===== config.mk =====
export PLATFORM = ihp-sg13g2
export DESIGN_NAME = cp0_exc_ctrl_flat
export DESIGN_NICKNAME = d
export VERILOG_FILES = /design/src/rtl/cp0_exc_ctrl_if.sv /design/src/rtl/cp0_exc_ctrl.sv /design/src/flat_wrapper.sv
export SDC_FILE = /design/constraint.sdc
export NUM_CORES = 1
export LEC_CHECK = 0
export ABC_CLOCK_PERIOD_IN_PS = 1540
export BUFFER_PORTS_ARGS = -buffer_cell sg13g2_buf_2
export CORE_ASPECT_RATIO = 0.8
export CORE_MARGIN = 20
export CORE_UTILIZATION = 50
export DETAILED_ROUTE_END_ITERATION = 12
export GPL_ROUTABILITY_DRIVEN = 1
export PLACE_DENSITY = 0.93
export SYNTH_ARGS = -nofsm -noshare
export SYNTH_HDL_FRONTEND = slang
export SYNTH_SLANG_ARGS = --single-unit
export TNS_END_PERCENT = 20

===== constraint.sdc =====
create_clock -name clk -period 1.54 [get_ports clk]
set_input_delay 0.231 -clock clk [delete_from_list [all_inputs] [get_ports clk]]
set_output_delay 0.231 -clock clk [all_outputs]
set_load 0.05 [all_outputs]

===== src/rtl/cp0_exc_ctrl_if.sv =====
// M-stage to CP0 exception controller bundle: pipeline-side controls in,
// redirect request and CP0 read data out.
interface cp0_exc_ctrl_if;
    logic [5:0]  ExcCodeM;
    logic [31:0] PCM;
    logic        BDM;
    logic        EretM;
    logic        CP0WeM;
    logic [4:0]  CP0AddrM;
    logic [31:0] CP0WDM;
    logic [5:0]  HWInt;
    logic [31:0] CP0RD;
    logic [31:0] EPCOut;
    logic        Req;
    logic [31:0] NPC;

    modport master (
        output ExcCodeM, PCM, BDM, EretM, CP0WeM, CP0AddrM, CP0WDM, HWInt,
        input  CP0RD, EPCOut, Req, NPC
    );

    modport slave (
        input  ExcCodeM, PCM, BDM, EretM, CP0WeM, CP0AddrM, CP0WDM, HWInt,
        output CP0RD, EPCOut, Req, NPC
    );
endinterface


===== src/rtl/cp0_exc_ctrl.sv =====
// CP0 exception controller: SR/Cause/EPC/PRId, redirect decision for
// interrupts, exceptions and eret, plus a one-cycle bubble after each redirect.
module cp0_exc_ctrl #(
    parameter logic [31:0] HANDLER_PC = 32'h0000_4180,
    parameter logic [31:0] PRID       = 32'h2024_1127
) (
    input  logic             clk,
    input  logic             reset,
    cp0_exc_ctrl_if.slave    bus
);
    typedef enum logic {IDLE, BUBBLE} state_t;

    localparam logic [4:0] ADDR_SR    = 5'd12;
    localparam logic [4:0] ADDR_CAUSE = 5'd13;
    localparam logic [4:0] ADDR_EPC   = 5'd14;
    localparam logic [4:0] ADDR_PRID  = 5'd15;

    state_t      state, state_next;
    logic [5:0]  im;
    logic        exl;
    logic        ie;
    logic        bd;
    logic [5:0]  ip;
    logic [4:0]  exc_code;
    logic [31:0] epc;

    logic        int_req;
    logic        exc_req;
    logic        take_trap;
    logic        do_eret;
    logic        do_mtc0;
    logic [31:0] sr;
    logic [31:0] cause;

    assign sr      = {16'b0, im, 8'b0, exl, ie};
    assign cause   = {bd, 15'b0, ip, 3'b0, exc_code, 2'b0};
    assign int_req = (|(bus.HWInt & im)) & ie & ~exl;
    assign exc_req = bus.ExcCodeM[5] & ~exl;

    // NOTE: every output of a combinational block gets a default first so no
    // path through the case leaves a signal unassigned and infers a latch.
    always_comb begin
        state_next = state;
        bus.Req    = 1'b0;
        bus.NPC    = HANDLER_PC;
        take_trap  = 1'b0;
        do_eret    = 1'b0;
        do_mtc0    = 1'b0;
        case (state)
            IDLE: begin
                if (int_req || exc_req) begin
                    bus.Req    = 1'b1;
                    take_trap  = 1'b1;
                    state_next = BUBBLE;
                end else if (bus.EretM) begin
                    bus.Req    = 1'b1;
                    bus.NPC    = epc;
                    do_eret    = 1'b1;
                    state_next = BUBBLE;
                end else if (bus.CP0WeM) begin
                    do_mtc0    = 1'b1;
                end
            end
            // The M slot holds the flushed instruction, so nothing acts here.
            BUBBLE:  state_next = IDLE;
            default: state_next = IDLE;
        endcase
        if (!reset) begin
            bus.Req = 1'b0;
        end
    end

    // NOTE: state registers use non-blocking assignments so every flop samples
    // pre-edge values regardless of statement order.
    always_ff @(posedge clk) begin
        if (!reset) begin
            state    <= IDLE;
            im       <= '0;
            exl      <= 1'b0;
            ie       <= 1'b0;
            bd       <= 1'b0;
            ip       <= '0;
            exc_code <= '0;
            epc      <= '0;
        end else begin
            state <= state_next;
            ip    <= bus.HWInt;
            if (take_trap) begin
                exl      <= 1'b1;
                epc      <= bus.BDM ? bus.PCM - 32'd4 : bus.PCM;
                bd       <= bus.BDM;
                exc_code <= int_req ? 5'd0 : bus.ExcCodeM[4:0];
            end else if (do_eret) begin
                exl <= 1'b0;
            end else if (do_mtc0) begin
                if (bus.CP0AddrM == ADDR_SR) begin
                    im  <= bus.CP0WDM[15:10];
                    exl <= bus.CP0WDM[1];
                    ie  <= bus.CP0WDM[0];
                end else if (bus.CP0AddrM == ADDR_EPC) begin
                    epc <= bus.CP0WDM;
                end
            end
        end
    end

    always_comb begin
        case (bus.CP0AddrM)
            ADDR_SR:    bus.CP0RD = sr;
            ADDR_CAUSE: bus.CP0RD = cause;
            ADDR_EPC:   bus.CP0RD = epc;
            ADDR_PRID:  bus.CP0RD = PRID;
            default:    bus.CP0RD = 32'h0;
        endcase
    end

    assign bus.EPCOut = epc;
endmodule

===== src/flat_wrapper.sv =====
// flat-port wrapper written by rule: the top's interface ports become plain ports
module cp0_exc_ctrl_flat 
#(
    parameter logic [31:0] HANDLER_PC = 32'h0000_4180,
    parameter logic [31:0] PRID       = 32'h2024_1127
)
  (clk, reset, bus_ExcCodeM, bus_PCM, bus_BDM, bus_EretM, bus_CP0WeM, bus_CP0AddrM, bus_CP0WDM, bus_HWInt, bus_CP0RD, bus_EPCOut, bus_Req, bus_NPC);
  cp0_exc_ctrl_if bus_i ();
  input  logic clk;
  input  logic reset;
  input wire logic [$bits(bus_i.ExcCodeM)-1:0] bus_ExcCodeM;
  input wire logic [$bits(bus_i.PCM)-1:0] bus_PCM;
  input wire logic [$bits(bus_i.BDM)-1:0] bus_BDM;
  input wire logic [$bits(bus_i.EretM)-1:0] bus_EretM;
  input wire logic [$bits(bus_i.CP0WeM)-1:0] bus_CP0WeM;
  input wire logic [$bits(bus_i.CP0AddrM)-1:0] bus_CP0AddrM;
  input wire logic [$bits(bus_i.CP0WDM)-1:0] bus_CP0WDM;
  input wire logic [$bits(bus_i.HWInt)-1:0] bus_HWInt;
  output wire logic [$bits(bus_i.CP0RD)-1:0] bus_CP0RD;
  output wire logic [$bits(bus_i.EPCOut)-1:0] bus_EPCOut;
  output wire logic [$bits(bus_i.Req)-1:0] bus_Req;
  output wire logic [$bits(bus_i.NPC)-1:0] bus_NPC;
  assign bus_i.ExcCodeM = bus_ExcCodeM;
  assign bus_i.PCM = bus_PCM;
  assign bus_i.BDM = bus_BDM;
  assign bus_i.EretM = bus_EretM;
  assign bus_i.CP0WeM = bus_CP0WeM;
  assign bus_i.CP0AddrM = bus_CP0AddrM;
  assign bus_i.CP0WDM = bus_CP0WDM;
  assign bus_i.HWInt = bus_HWInt;
  assign bus_CP0RD = bus_i.CP0RD;
  assign bus_EPCOut = bus_i.EPCOut;
  assign bus_Req = bus_i.Req;
  assign bus_NPC = bus_i.NPC;
  cp0_exc_ctrl #(.HANDLER_PC(HANDLER_PC), .PRID(PRID)) u_core (.clk(clk), .reset(reset), .bus(bus_i));
endmodule

==> results of run 1 <==
-- through the flow --
stage | hold slack [ns] | utilization
after floorplan | 0.278 | -
after global placement | 0.293 | 0.676
after detailed placement | 0.310 | 0.676
after global routing | 0.122 | 0.738
final | 0.151 | 0.738
after CTS | 0.138 | 0.724
-- sequential cells by signal, summed over array words and instances, names as in the netlist --
signal	cells
u_core.bd	1
u_core.bus.EPCOut	32
u_core.exc_code	5
u_core.exl	1
u_core.ie	1
u_core.im	6
u_core.ip	6
u_core.state	1
-- cells in the mapped netlist, types with 12 or more instances --
cell / instances / area [um^2]
and2_1: 59 / 535
mux2_1: 15 / 272
nand2_1: 12 / 87.1
nor2_1: 31 / 225
a21oi_1: 28 / 254
nand4_1: 16 / 174
or3_1: 25 / 318
a22oi_1: 17 / 184
xnor2_1: 12 / 174
nand3_1: 14 / 127
buf_1: 28 / 203
dfrbpq_1: 53 / 2600
o21ai_1: 62 / 562
-- where the power goes --
group / switching, W / internal, W
registers: 0.0000587 / 0.00196
logic: 0.000454 / 0.000286
clock network: 0.000305 / 0.000222
-- final cells by class --
class / count / area share
multi-input cells: 366 / 0.391
repair buffers: 267 / 0.284
clock inverters: 3 / 0.00166
clock buffers: 9 / 0.0133
inverters: 10 / 0.00553
tie cells: 53 / 0.0391
flip-flops and latches: 53 / 0.265
-- what timing repair did --
action / 4_1_cts / 5_1_grt
setup buffers: 15 / 6
hold buffers: 0 / 0
pin swaps: 6 / 9
endpoints found under the setup margin: 33 / 68
resized for setup: 63 / 30
-- kinds of logic (layout without fill, tap and decap cells) --
| family | Yosys count | after routing |
|---|---|---|
| buf+inv | 55 | 289 |
| simple gates | 218 | 218 |
| mux | 15 | 15 |
| compound gates | 115 | 115 |
| flops | 53 | 53 |
| xor+xnor | 18 | 18 |
| other cells | 1 | 53 |
-- routing by layer --
metal | vias up | GRT usage
Metal1 | 2232 | -
Metal2 | 2180 | 0.288
Metal3 | 264 | 0.181
Metal4 | 6 | 0.00849
Metal5 | - | 0
-- cell usage in the layout (no fill, tap or decap), types with 2 or more instances in the layout --
| cell type | n |
|---|---|
| nor2b_1 | 4 |
| inv_1 | 13 |
| buf_1 | 64 |
| a22oi_1 | 17 |
| and2_1 | 50 |
| nand4_1 | 16 |
| a21oi_2 | 2 |
| xnor2_1 | 12 |
| nand3_1 | 14 |
| nand2_1 | 10 |
| dfrbpq_2 | 7 |
| nand2b_1 | 8 |
| buf_4 | 23 |
| buf_8 | 26 |
| nor3_2 | 6 |
| dfrbpq_1 | 46 |
| and2_2 | 9 |
| a21oi_1 | 26 |
| nor2b_2 | 2 |
| nor2_1 | 30 |
| nor2_2 | 2 |
| mux2_1 | 15 |
| xor2_1 | 6 |
| tiehi | 53 |
| o21ai_1 | 62 |
| a221oi_1 | 5 |
| or2_1 | 7 |
| or3_1 | 25 |
| nor3_1 | 8 |
| buf_2 | 162 |
| nor4_1 | 4 |
| nand3b_1 | 8 |
| or4_1 | 4 |
| a21o_1 | 3 |
| nand2_2 | 2 |
| and3_1 | 8 |
-- final timing paths --
check / end / slack, ns
setup / recovery: bus_NPC[17] / -0.23
hold / removal: u_core.ip[0] / 0.15
setup reg to reg: u_core.bus.EPCOut[29] / -0.07
hold reg to reg: u_core.exc_code[0] / 0.33
==> metrics.md, run 1 <==
| Metric | Value |
|---|---|
| Tot Pwr | `0.00329 W` |
| First-pass GRT wire length | `32200 um` |
| Core Area | `approximately 0.013 mm^2` |
| Layout Skew | `0.00575 ns` |
| Fmax | `565 MHz` |
| Failing checks | `setup timing` |
| Top Layer Used | `Metal5` |
| Area of the multi-input gates | `0.00385 mm^2` |
| Status | `finished with violations` |
| Later-pin clock latency in the skew report | `approximately 0.24 ns` |
| DRC Markers | `0` |
| Worst-case reg-to-reg path depth | `9` |
| Die H | `between 100 and 150 um` |
| Mean post-synth cell area | `approximately 14 um^2` |
| Max-cap violations | `0` |
| Initial Util | `0.515` |
| Slowest CP cell | `nand3_1` |
| Clock Path Buffers | `2` |
| Fill count | `584` |
| Post-route cell area | `about 0.01 mm^2` |
| Vias in the first global route | `between 4000 and 5000` |
| Metal3 routed WL | `a little under 10000 um` |
| Root buf cell | `buf_4` |
| Measured slew at the worst slew-check pin | `0.368 ns` |
| Synth Flop Type | `dfrbpq_1` |
| Fin crit share | `1.15` |
| # clock sinks | `53` |
| Final setup violating endpoints | `44` |
| Mapped Area | `~0.0069 mm^2` |
| CP Cell Sequence | `a22oi_1 -> nand3_1 -> a21oi_2 -> and2_2 -> buf_8 -> buf_16 -> and2_1 -> buf_8` |
| Lkg Pwr | `approximately 300 nW` |
| Rel. slew slack | `0.853` |
| CTS Buf Count | `9` |
| Final Critical Period | `about 1.8 ns` |
| Initial DRC count | `380` |
| Synth cell types | `33` |
| Post-Route WL | `about 23000 um` |
| CTS tree | `built` |
| Routed length on Metal4 | `1720 um` |
| Routability cong. | `0.590` |
| Wl on Metal2 | `11400 um` |
| Fin. Hold Viols | `0` |
| Most frequent CP cell | `buf_8` |
| CP peak stage delay | `0.21 ns` |
| Initial antenna violation count | `0` |
| Non-filler instance count after layout | `roughly 760` |
| YS warnings | `1` |
| DR pass1 iterations | `5` |
| Area Growth Syn to Fin | `43.3%` |
| Power per standard cell area | `roughly 330 mW/mm^2` |
| Max VDD drop | `around 10 mV` |
| H-tree depth | `3` |
| Clock transition at path regs | `0.05 ns` |
| Nets@finish | `about 850` |
| Sequential-to-total area share from yosys stat | `0.378` |
| I/O Pins | `183` |
| Simple-Gate Fraction of Synth Area | `0.315` |
| CP Depth | `8` |
| Mux contribution to synthesized area | `0.0396` |
| Hold Crit Depth | `2` |
| Via Count | `around 4700` |
| Startpoint Class | `flip-flop` |
| Share of layout cells above drive strength 1 | `0.319` |
| Setup crit end kind | `primary output` |
| R2R Path Start | `u_core.im[5]` |
| FF+latch area | `roughly 0.0026 mm^2` |
| WL/cell | `roughly 30 um` |
| Yosys reg bits | `between 50 and 60` |
| Worst slack at placement | `-0.0427 ns` |
| Post-place instance area | `approximately 0.0090 mm^2` |
| Buf/Inv on CP | `3` |
| Standard-cell rows | `27` |
| Worst Setup SP | `u_core.im[5]` |
| Post-DP HPWL | `between 15000 and 20000 um` |
| GRT Total Usage | `0.116` |
| CP Data Arrival Time | `1.54 ns` |
| Vias/cell | `about 6.2` |
| Compound-Gate Fraction of Synth Area | `0.162` |
| Max-fanout violation count | `0` |
| CP Class | `reg2out` |
| Placed cell count | `~730` |
| Largest net degree at the start of global routing | `9` |
| Hold Crit Class | `in2reg` |
| PnR worst setup slack | `-0.229 ns` |
| Cell count after synthesis | `approximately 480` |
| Final Max Slew Viols | `0` |
| RSZ-0062 raised after global routing | `yes` |
| XOR/XNOR Fraction of Synth Area | `0.0380` |
| GRT overflow | `0` |
| Die area | `roughly 0.025 mm^2` |
| Hold Crit Start | `bus_HWInt[0]` |
| Die width | `approximately 170 um` |
| Crit path max-delay family | `simple AND/OR/NAND/NOR gates` |
| ANT cells | `0` |
| Critical path required time | `1.31 ns` |
| Antenna Nets Post-Route | `0` |
| Setup tns final | `-6.44 ns` |
| Largest family of logic cells by synthesized area | `simple AND/OR/NAND/NOR gates` |
| Critical-path maximum fanout | `8` |
| N_taps | `0` |
| Number of port buffers | `about 180` |
Power figures use the tool's default switching activity.
==> inputs of run 2 (changes only) <==
--- a/config.mk
+++ b/config.mk
@@ -6,13 +6,14 @@
 export NUM_CORES = 1
 export LEC_CHECK = 0
 export ABC_CLOCK_PERIOD_IN_PS = 1540
-export BUFFER_PORTS_ARGS = -buffer_cell sg13g2_buf_2
+export BUFFER_PORTS_ARGS = -buffer_cell sg13g2_buf_4
 export CORE_ASPECT_RATIO = 0.8
 export CORE_MARGIN = 20
 export CORE_UTILIZATION = 50
 export DETAILED_ROUTE_END_ITERATION = 12
 export GPL_ROUTABILITY_DRIVEN = 1
 export PLACE_DENSITY = 0.93
+export SLEW_MARGIN = 20
 export SYNTH_ARGS = -nofsm -noshare
 export SYNTH_HDL_FRONTEND = slang
 export SYNTH_SLANG_ARGS = --single-unit
==> run 2 against run 1 <==
  * The flow still finishes with violations (setup timing)
  * Via count fell by 5.1%
  * Count of clock-buffer cells in the layout unchanged
  * Non-clock buffer count fell by 22
  * Final area increased by 7.3%
  * Core utilization up 5.4 points
  * Critical endpoint is now bus_NPC[30]
  * Largest cell class unchanged
  * Largest power group unchanged
==> metrics.md, run 2 (synthesized netlist as in run 1, its figures left out) <==
| Metric | Value |
|---|---|
| Status | `finished with violations` |
| Failing checks | `setup timing` |
| Buf/Inv on CP | `2` |
| Final Max Slew Viols | `0` |
| Number of port buffers | `around 180` |
| Max-cap violations | `0` |
| CP peak stage delay | `~0.21 ns` |
| Later-pin clock latency in the skew report | `around 0.24 ns` |
| Max-fanout violation count | `0` |
| Hold_buf cts | `0` |
| ANT cells | `0` |
| Rel. slew slack | `0.915` |
| RSZ-0062 raised after global routing | `yes` |
| GRT Total Usage | `0.114` |
| Post-DP HPWL | `18400 um` |
| WL/cell | `30.0 um` |
| Initial antenna violation count | `0` |
| Critical path required time | `1.31 ns` |
| Die width | `about 170 um` |
| Post-route cell area | `between 0.01 and 0.015 mm^2` |
| Internal power | `roughly 0.0026 W` |
| Share of layout cells above drive strength 1 | `0.306` |
| CP Class | `reg2out` |
| WHS | `around 0.14 ns` |
| Metal3 routed WL | `between 9000 and 10000 um` |
| Gate power share | `0.241` |
| Initial DRC count | `roughly 320` |
| Power per standard cell area | `roughly 320 mW/mm^2` |
| Hold Crit Class | `in2reg` |
| DR pass1 iterations | `4` |
| Initial Util | `0.515` |
| Most frequent CP cell | `buf_8` |
| Fmax | `between 600 and 700 MHz` |
| Core Area | `between 0.01 and 0.015 mm^2` |
| Clock share of power | `0.158` |
| Vias in the first global route | `approximately 4400` |
| CP Cell Sequence | `a22oi_1 -> nand3_1 -> a21oi_2 -> and2_2 -> buf_8 -> and2_1 -> buf_8` |
| GRT overflow | `0` |
| Top Layer Used | `Metal5` |
| Via Count | `between 4000 and 5000` |
| Die area | `0.0248 mm^2` |
| Layout Skew | `between 0.01 and 0.015 ns` |
| Most common cell after layout, fill and taps aside | `buf_4` |
| I/O Pins | `around 180` |
| Clock Path Buffers | `2` |
| Post-Route WL | `about 22000 um` |
| Nets@finish | `approximately 820` |
| H-tree depth | `3` |
| Antenna Nets Post-Route | `0` |
| Vias/cell | `around 6.0` |
| Lkg Pwr | `between 200 and 300 nW` |
| Flip-flop count of the largest register after layout | `32` |
| Placed cell count | `between 700 and 800` |
| Crit path max-delay family | `simple AND/OR/NAND/NOR gates` |
| Area Growth Syn to Fin | `53.8%` |
| # clock sinks | `53` |
| Clock transition at path regs | `0.05 ns` |
| Commonest cells after routing, fill and taps aside | `buf_4, o21ai_1, and2_1, tiehi, dfrbpq_1` |
| Fin crit share | `1.04` |
| Setup crit end kind | `primary output` |
| Routed length on Metal4 | `just under 1000 um` |
| Die H | `approximately 140 um` |
| Sw Pwr | `0.000814 W` |
| Post-place instance area | `roughly 0.01 mm^2` |
| Critical-path maximum fanout | `8` |
| Wl on Metal2 | `11600 um` |
| First-pass GRT wire length | `between 30000 and 40000 um` |
| Final Critical Period | `around 1.6 ns` |
| Switching Fraction | `0.242` |
| Reg power frac | `0.601` |
| Post-layout util | `0.793` |
| Root buf cell | `buf_4` |
| Routability cong. | `between 0.5 and 0.6` |
| Slowest CP cell | `and2_2` |
| Startpoint Class | `flip-flop` |
| DRC Markers | `0` |
| Measured slew at the worst slew-check pin | `between 0.2 and 0.25 ns` |
| Fin. Hold Viols | `0` |
| CTS Buf Count | `9` |
| Largest net degree at the start of global routing | `9` |
| Standard-cell rows | `27` |
| CTS tree | `built` |
| Max VDD drop | `7.46 mV` |
| CP Data Arrival Time | `approximately 1.4 ns` |
| N_taps | `0` |
| Non-filler instance count after layout | `~740` |
| Final setup violating endpoints | `29` |
| PnR worst setup slack | `-0.0653 ns` |
[run 2: cell count changes in the layout (fill, tap and decap cells not counted), sizes merged]
| cell | delta |
|---|---|
| buf | -22 |
[run 2: power groups by stage]
stage          registers (W)  logic [W]  clock network [W]
2_1_floorplan        0.00213   0.000294                  0
3_3_place_gp         0.00204   0.000736                  0
3_5_place_dp         0.00205   0.000755                  0
4_1_cts              0.00202   0.000763           0.000527
5_1_grt              0.00203   0.000856           0.000567
6_report             0.00202   0.000812           0.000530
[run 2: layout make-up]
type | instances | area (um^2)
Multi-Input combinational cell | 366 | 3830
Timing Repair Buffer | 245 | 3540
Fill cell | 512 | 2760
Sequential cell | 53 | 2600
Tie cell | 53 | 385
Clock buffer | 9 | 131
Inverter | 10 | 54.4
Clock inverter | 3 | 16.3
[run 2: path summary, 6_finish.rpt]
kind         cells after the start           end          from  slack [ns]
max                              7   bus_NPC[30]  u_core.im[1]       -0.07
max reg2reg                      8  u_core.im[5]  u_core.im[1]        0.09
min                              2  u_core.ip[5]  bus_HWInt[5]        0.14
min reg2reg                      2     u_core.bd     u_core.bd        0.31
[run 2: metrics by stage]
step	setup TNS (ns)	setup slack, ns	total power, W
floorplan	0	0.117	0.00243
global placement	0	0.0815	0.00278
detailed placement	0	0.0258	0.00280
CTS	-0.522	-0.0302	0.00331
global route	-4.34	-0.157	0.00345
finish	-1.21	-0.0653	0.00337
[run 2: timing repair]
| item | 4_1_cts | 5_1_grt |
|---|---|---|
| pin swaps | 1 | 7 |
| setup buffers | 1 | 5 |
| gates resized for setup | 7 | 40 |
| setup endpoints to repair | 30 | 40 |
[run 2: routing by layer]
layer | up-vias | global-route usage
Metal5 | - | 0
Metal4 | 4 | 0.00181
Metal3 | 175 | 0.178
Metal2 | 2076 | 0.288
Metal1 | 2190 | -
==> inputs of run 3 (changes only) <==
--- a/config.mk
+++ b/config.mk
@@ -12,6 +12,7 @@
 export CORE_UTILIZATION = 50
 export DETAILED_ROUTE_END_ITERATION = 12
 export GPL_ROUTABILITY_DRIVEN = 1
+export MAX_ROUTING_LAYER = Metal4
 export PLACE_DENSITY = 0.93
 export SLEW_MARGIN = 20
 export SYNTH_ARGS = -nofsm -noshare
==> run 3 against run 2 <==
  * The run still ends with setup timing unresolved
  * Largest power group unchanged
  * Global-route usage increased by 4.4 points
  * Fmax down 1.1%
  * Sequential power hardly changed
  * Via count increased by 0.88%
  * Combinational power about the same
  * Count of clock-buffer cells in the layout stayed put
  * Final cell count did not move
  * Die area is the same
  * Largest cell class unchanged
  * Register-to-register slack worse by 0.03 ns
  * First-iteration DRC count is 1.9% lower
  * Routed wire length up 0.42%
  * Core utilization stayed put
  * Critical path type unchanged
==> metrics.md, run 3 (synthesized netlist as in run 1, its figures left out) <==
| Metric | Value |
|---|---|
| Status | `finished with violations` |
| Failing checks | `setup timing` |
| GRT overflow | `0` |
| Fill count | `between 500 and 600` |
| Sw Pwr | `0.000820 W` |
| Flip-flop count of the largest register after layout | `32` |
| Share of layout cells above drive strength 1 | `0.306` |
| Critical path required time | `about 1.3 ns` |
| Layout Skew | `~0.012 ns` |
| Internal power | `0.00255 W` |
| Power per standard cell area | `319 mW/mm^2` |
| Clock transition at path regs | `roughly 0.050 ns` |
| Hold Crit Class | `in2reg` |
| CTS Buf Count | `9` |
| Nets@finish | `824` |
| Worst Setup SP | `u_core.im[1]` |
| Final Critical Period | `between 1.5 and 2 ns` |
| ANT cells | `0` |
| I/O Pins | `183` |
| Later-pin clock latency in the skew report | `roughly 0.24 ns` |
| H-tree depth | `3` |
| Post-layout util | `0.793` |
| Rel. slew slack | `0.917` |
| N_taps | `0` |
| Placed cell count | `721` |
| Antenna Nets Post-Route | `0` |
| CTS tree | `built` |
| RSZ-0062 raised after global routing | `yes` |
| Standard-cell rows | `27` |
| Worst slack at placement | `between 0.02 and 0.03 ns` |
| Initial Util | `0.515` |
| # clock sinks | `53` |
| Max VDD drop | `roughly 7.5 mV` |
| DRC Markers | `0` |
| Commonest cells after routing, fill and taps aside | `buf_4, o21ai_1, and2_1, tiehi, dfrbpq_1` |
| FF+latch area | `0.00260 mm^2` |
| Setup crit end kind | `primary output` |
| Clock share of power | `0.159` |
| Critical-path maximum fanout | `8` |
| Die area | `about 0.025 mm^2` |
| First-pass GRT wire length | `32100 um` |
| Post-DP HPWL | `around 18000 um` |
| WHS | `between 0.15 and 0.2 ns` |
| Lkg Pwr | `283 nW` |
| Initial antenna violation count | `0` |
| Fin. Hold Viols | `0` |
| Fin crit share | `1.05` |
| Switching Fraction | `0.243` |
| Gate power share | `0.241` |
| Non-filler instance count after layout | `about 740` |
| Vias/cell | `a little over 6` |
| GRT Total Usage | `0.158` |
| Metal3 routed WL | `about 9600 um` |
| Fmax | `616 MHz` |
| Hold Crit Start | `bus_HWInt[5]` |
| Post-Route WL | `between 20000 and 25000 um` |
| Die width | `between 150 and 200 um` |
| Die H | `between 100 and 150 um` |
| WL/cell | `between 30 and 40 um` |
| Max-cap violations | `0` |
| Max-fanout violation count | `0` |
| Reg power frac | `0.600` |
| Startpoint Class | `flip-flop` |
| Measured slew at the worst slew-check pin | `a little over 0.2 ns` |
| Most common cell after layout, fill and taps aside | `buf_4` |
| Area of the multi-input gates | `~0.0038 mm^2` |
| Routed length on Metal4 | `around 960 um` |
| Final Max Slew Viols | `0` |
| Wl on Metal2 | `between 10000 and 15000 um` |
| Clock Path Buffers | `2` |
| Core Area | `~0.013 mm^2` |
| R2R Path Start | `u_core.im[1]` |
| Routability cong. | `0.736` |
| CP Class | `reg2out` |
| Via Count | `about 4500` |
| CP Data Arrival Time | `roughly 1.4 ns` |
| Number of port buffers | `around 180` |
| Largest net degree at the start of global routing | `9` |
| Tot Pwr | `0.00337 W` |
| Vias in the first global route | `about 4400` |
| DR pass1 iterations | `5` |
| PnR worst setup slack | `-0.0832 ns` |
| Final setup violating endpoints | `30` |
| Root buf cell | `buf_4` |
| Initial DRC count | `between 300 and 400` |
| Area Growth Syn to Fin | `53.8%` |
| Hold_buf cts | `0` |
[run 3: cell type report]
cell class | instances | share of cell area
clock buffer | 9 | 0.0124
clock inverter | 3 | 0.00155
inverter | 10 | 0.00515
multi-input combinational | 366 | 0.363
sequential | 53 | 0.247
tie | 53 | 0.0364
timing repair buffer | 245 | 0.335
[run 3: critical path, cell delays in order, from the launching register on]
cell and delay [ns]:
dfrbpq_2 0.20, a22oi_1 0.14, nand3_1 0.16, a21oi_2 0.11
and2_2 0.21, buf_8 0.12, and2_1 0.12, buf_8 0.10
[run 3: power by group through the flow]
stage | combinational, W | sequential, W | clock, W
2_1_floorplan | 0.000294 | 0.00213 | 0
3_3_place_gp | 0.000736 | 0.00204 | 0
3_5_place_dp | 0.000755 | 0.00205 | 0
4_1_cts | 0.000763 | 0.00202 | 0.000527
5_1_grt | 0.000856 | 0.00203 | 0.000569
6_report | 0.000813 | 0.00202 | 0.000535
[run 3: stage by stage]
stage,setup TNS (ns),area (um^2)
final,-1.73,10600
after global routing,-4.34,10600
after CTS,-0.522,10200
after detailed placement,0,10000
after global placement,0,10000
after floorplan,0,7240
[run 3: layer usage]
metal	global-route usage	share of wire
Metal2	0.288	0.52
Metal3	0.178	0.43
Metal5	-	0
Metal4	0.00144	0.043
[run 3: timing repair]
action                     4_1_cts  5_1_grt
pin swaps                        1        7
resized for setup                7       40
setup buffers                    1        5
setup endpoints to repair       30       40
[run 3: final timing paths]
check | end | slack (ns) | cells after the start
setup / recovery | bus_NPC[30] | -0.08 | 7
hold / removal | u_core.ip[5] | 0.15 | 2
setup reg to reg | u_core.im[5] | 0.06 | 8
hold reg to reg | u_core.bd | 0.31 | 2
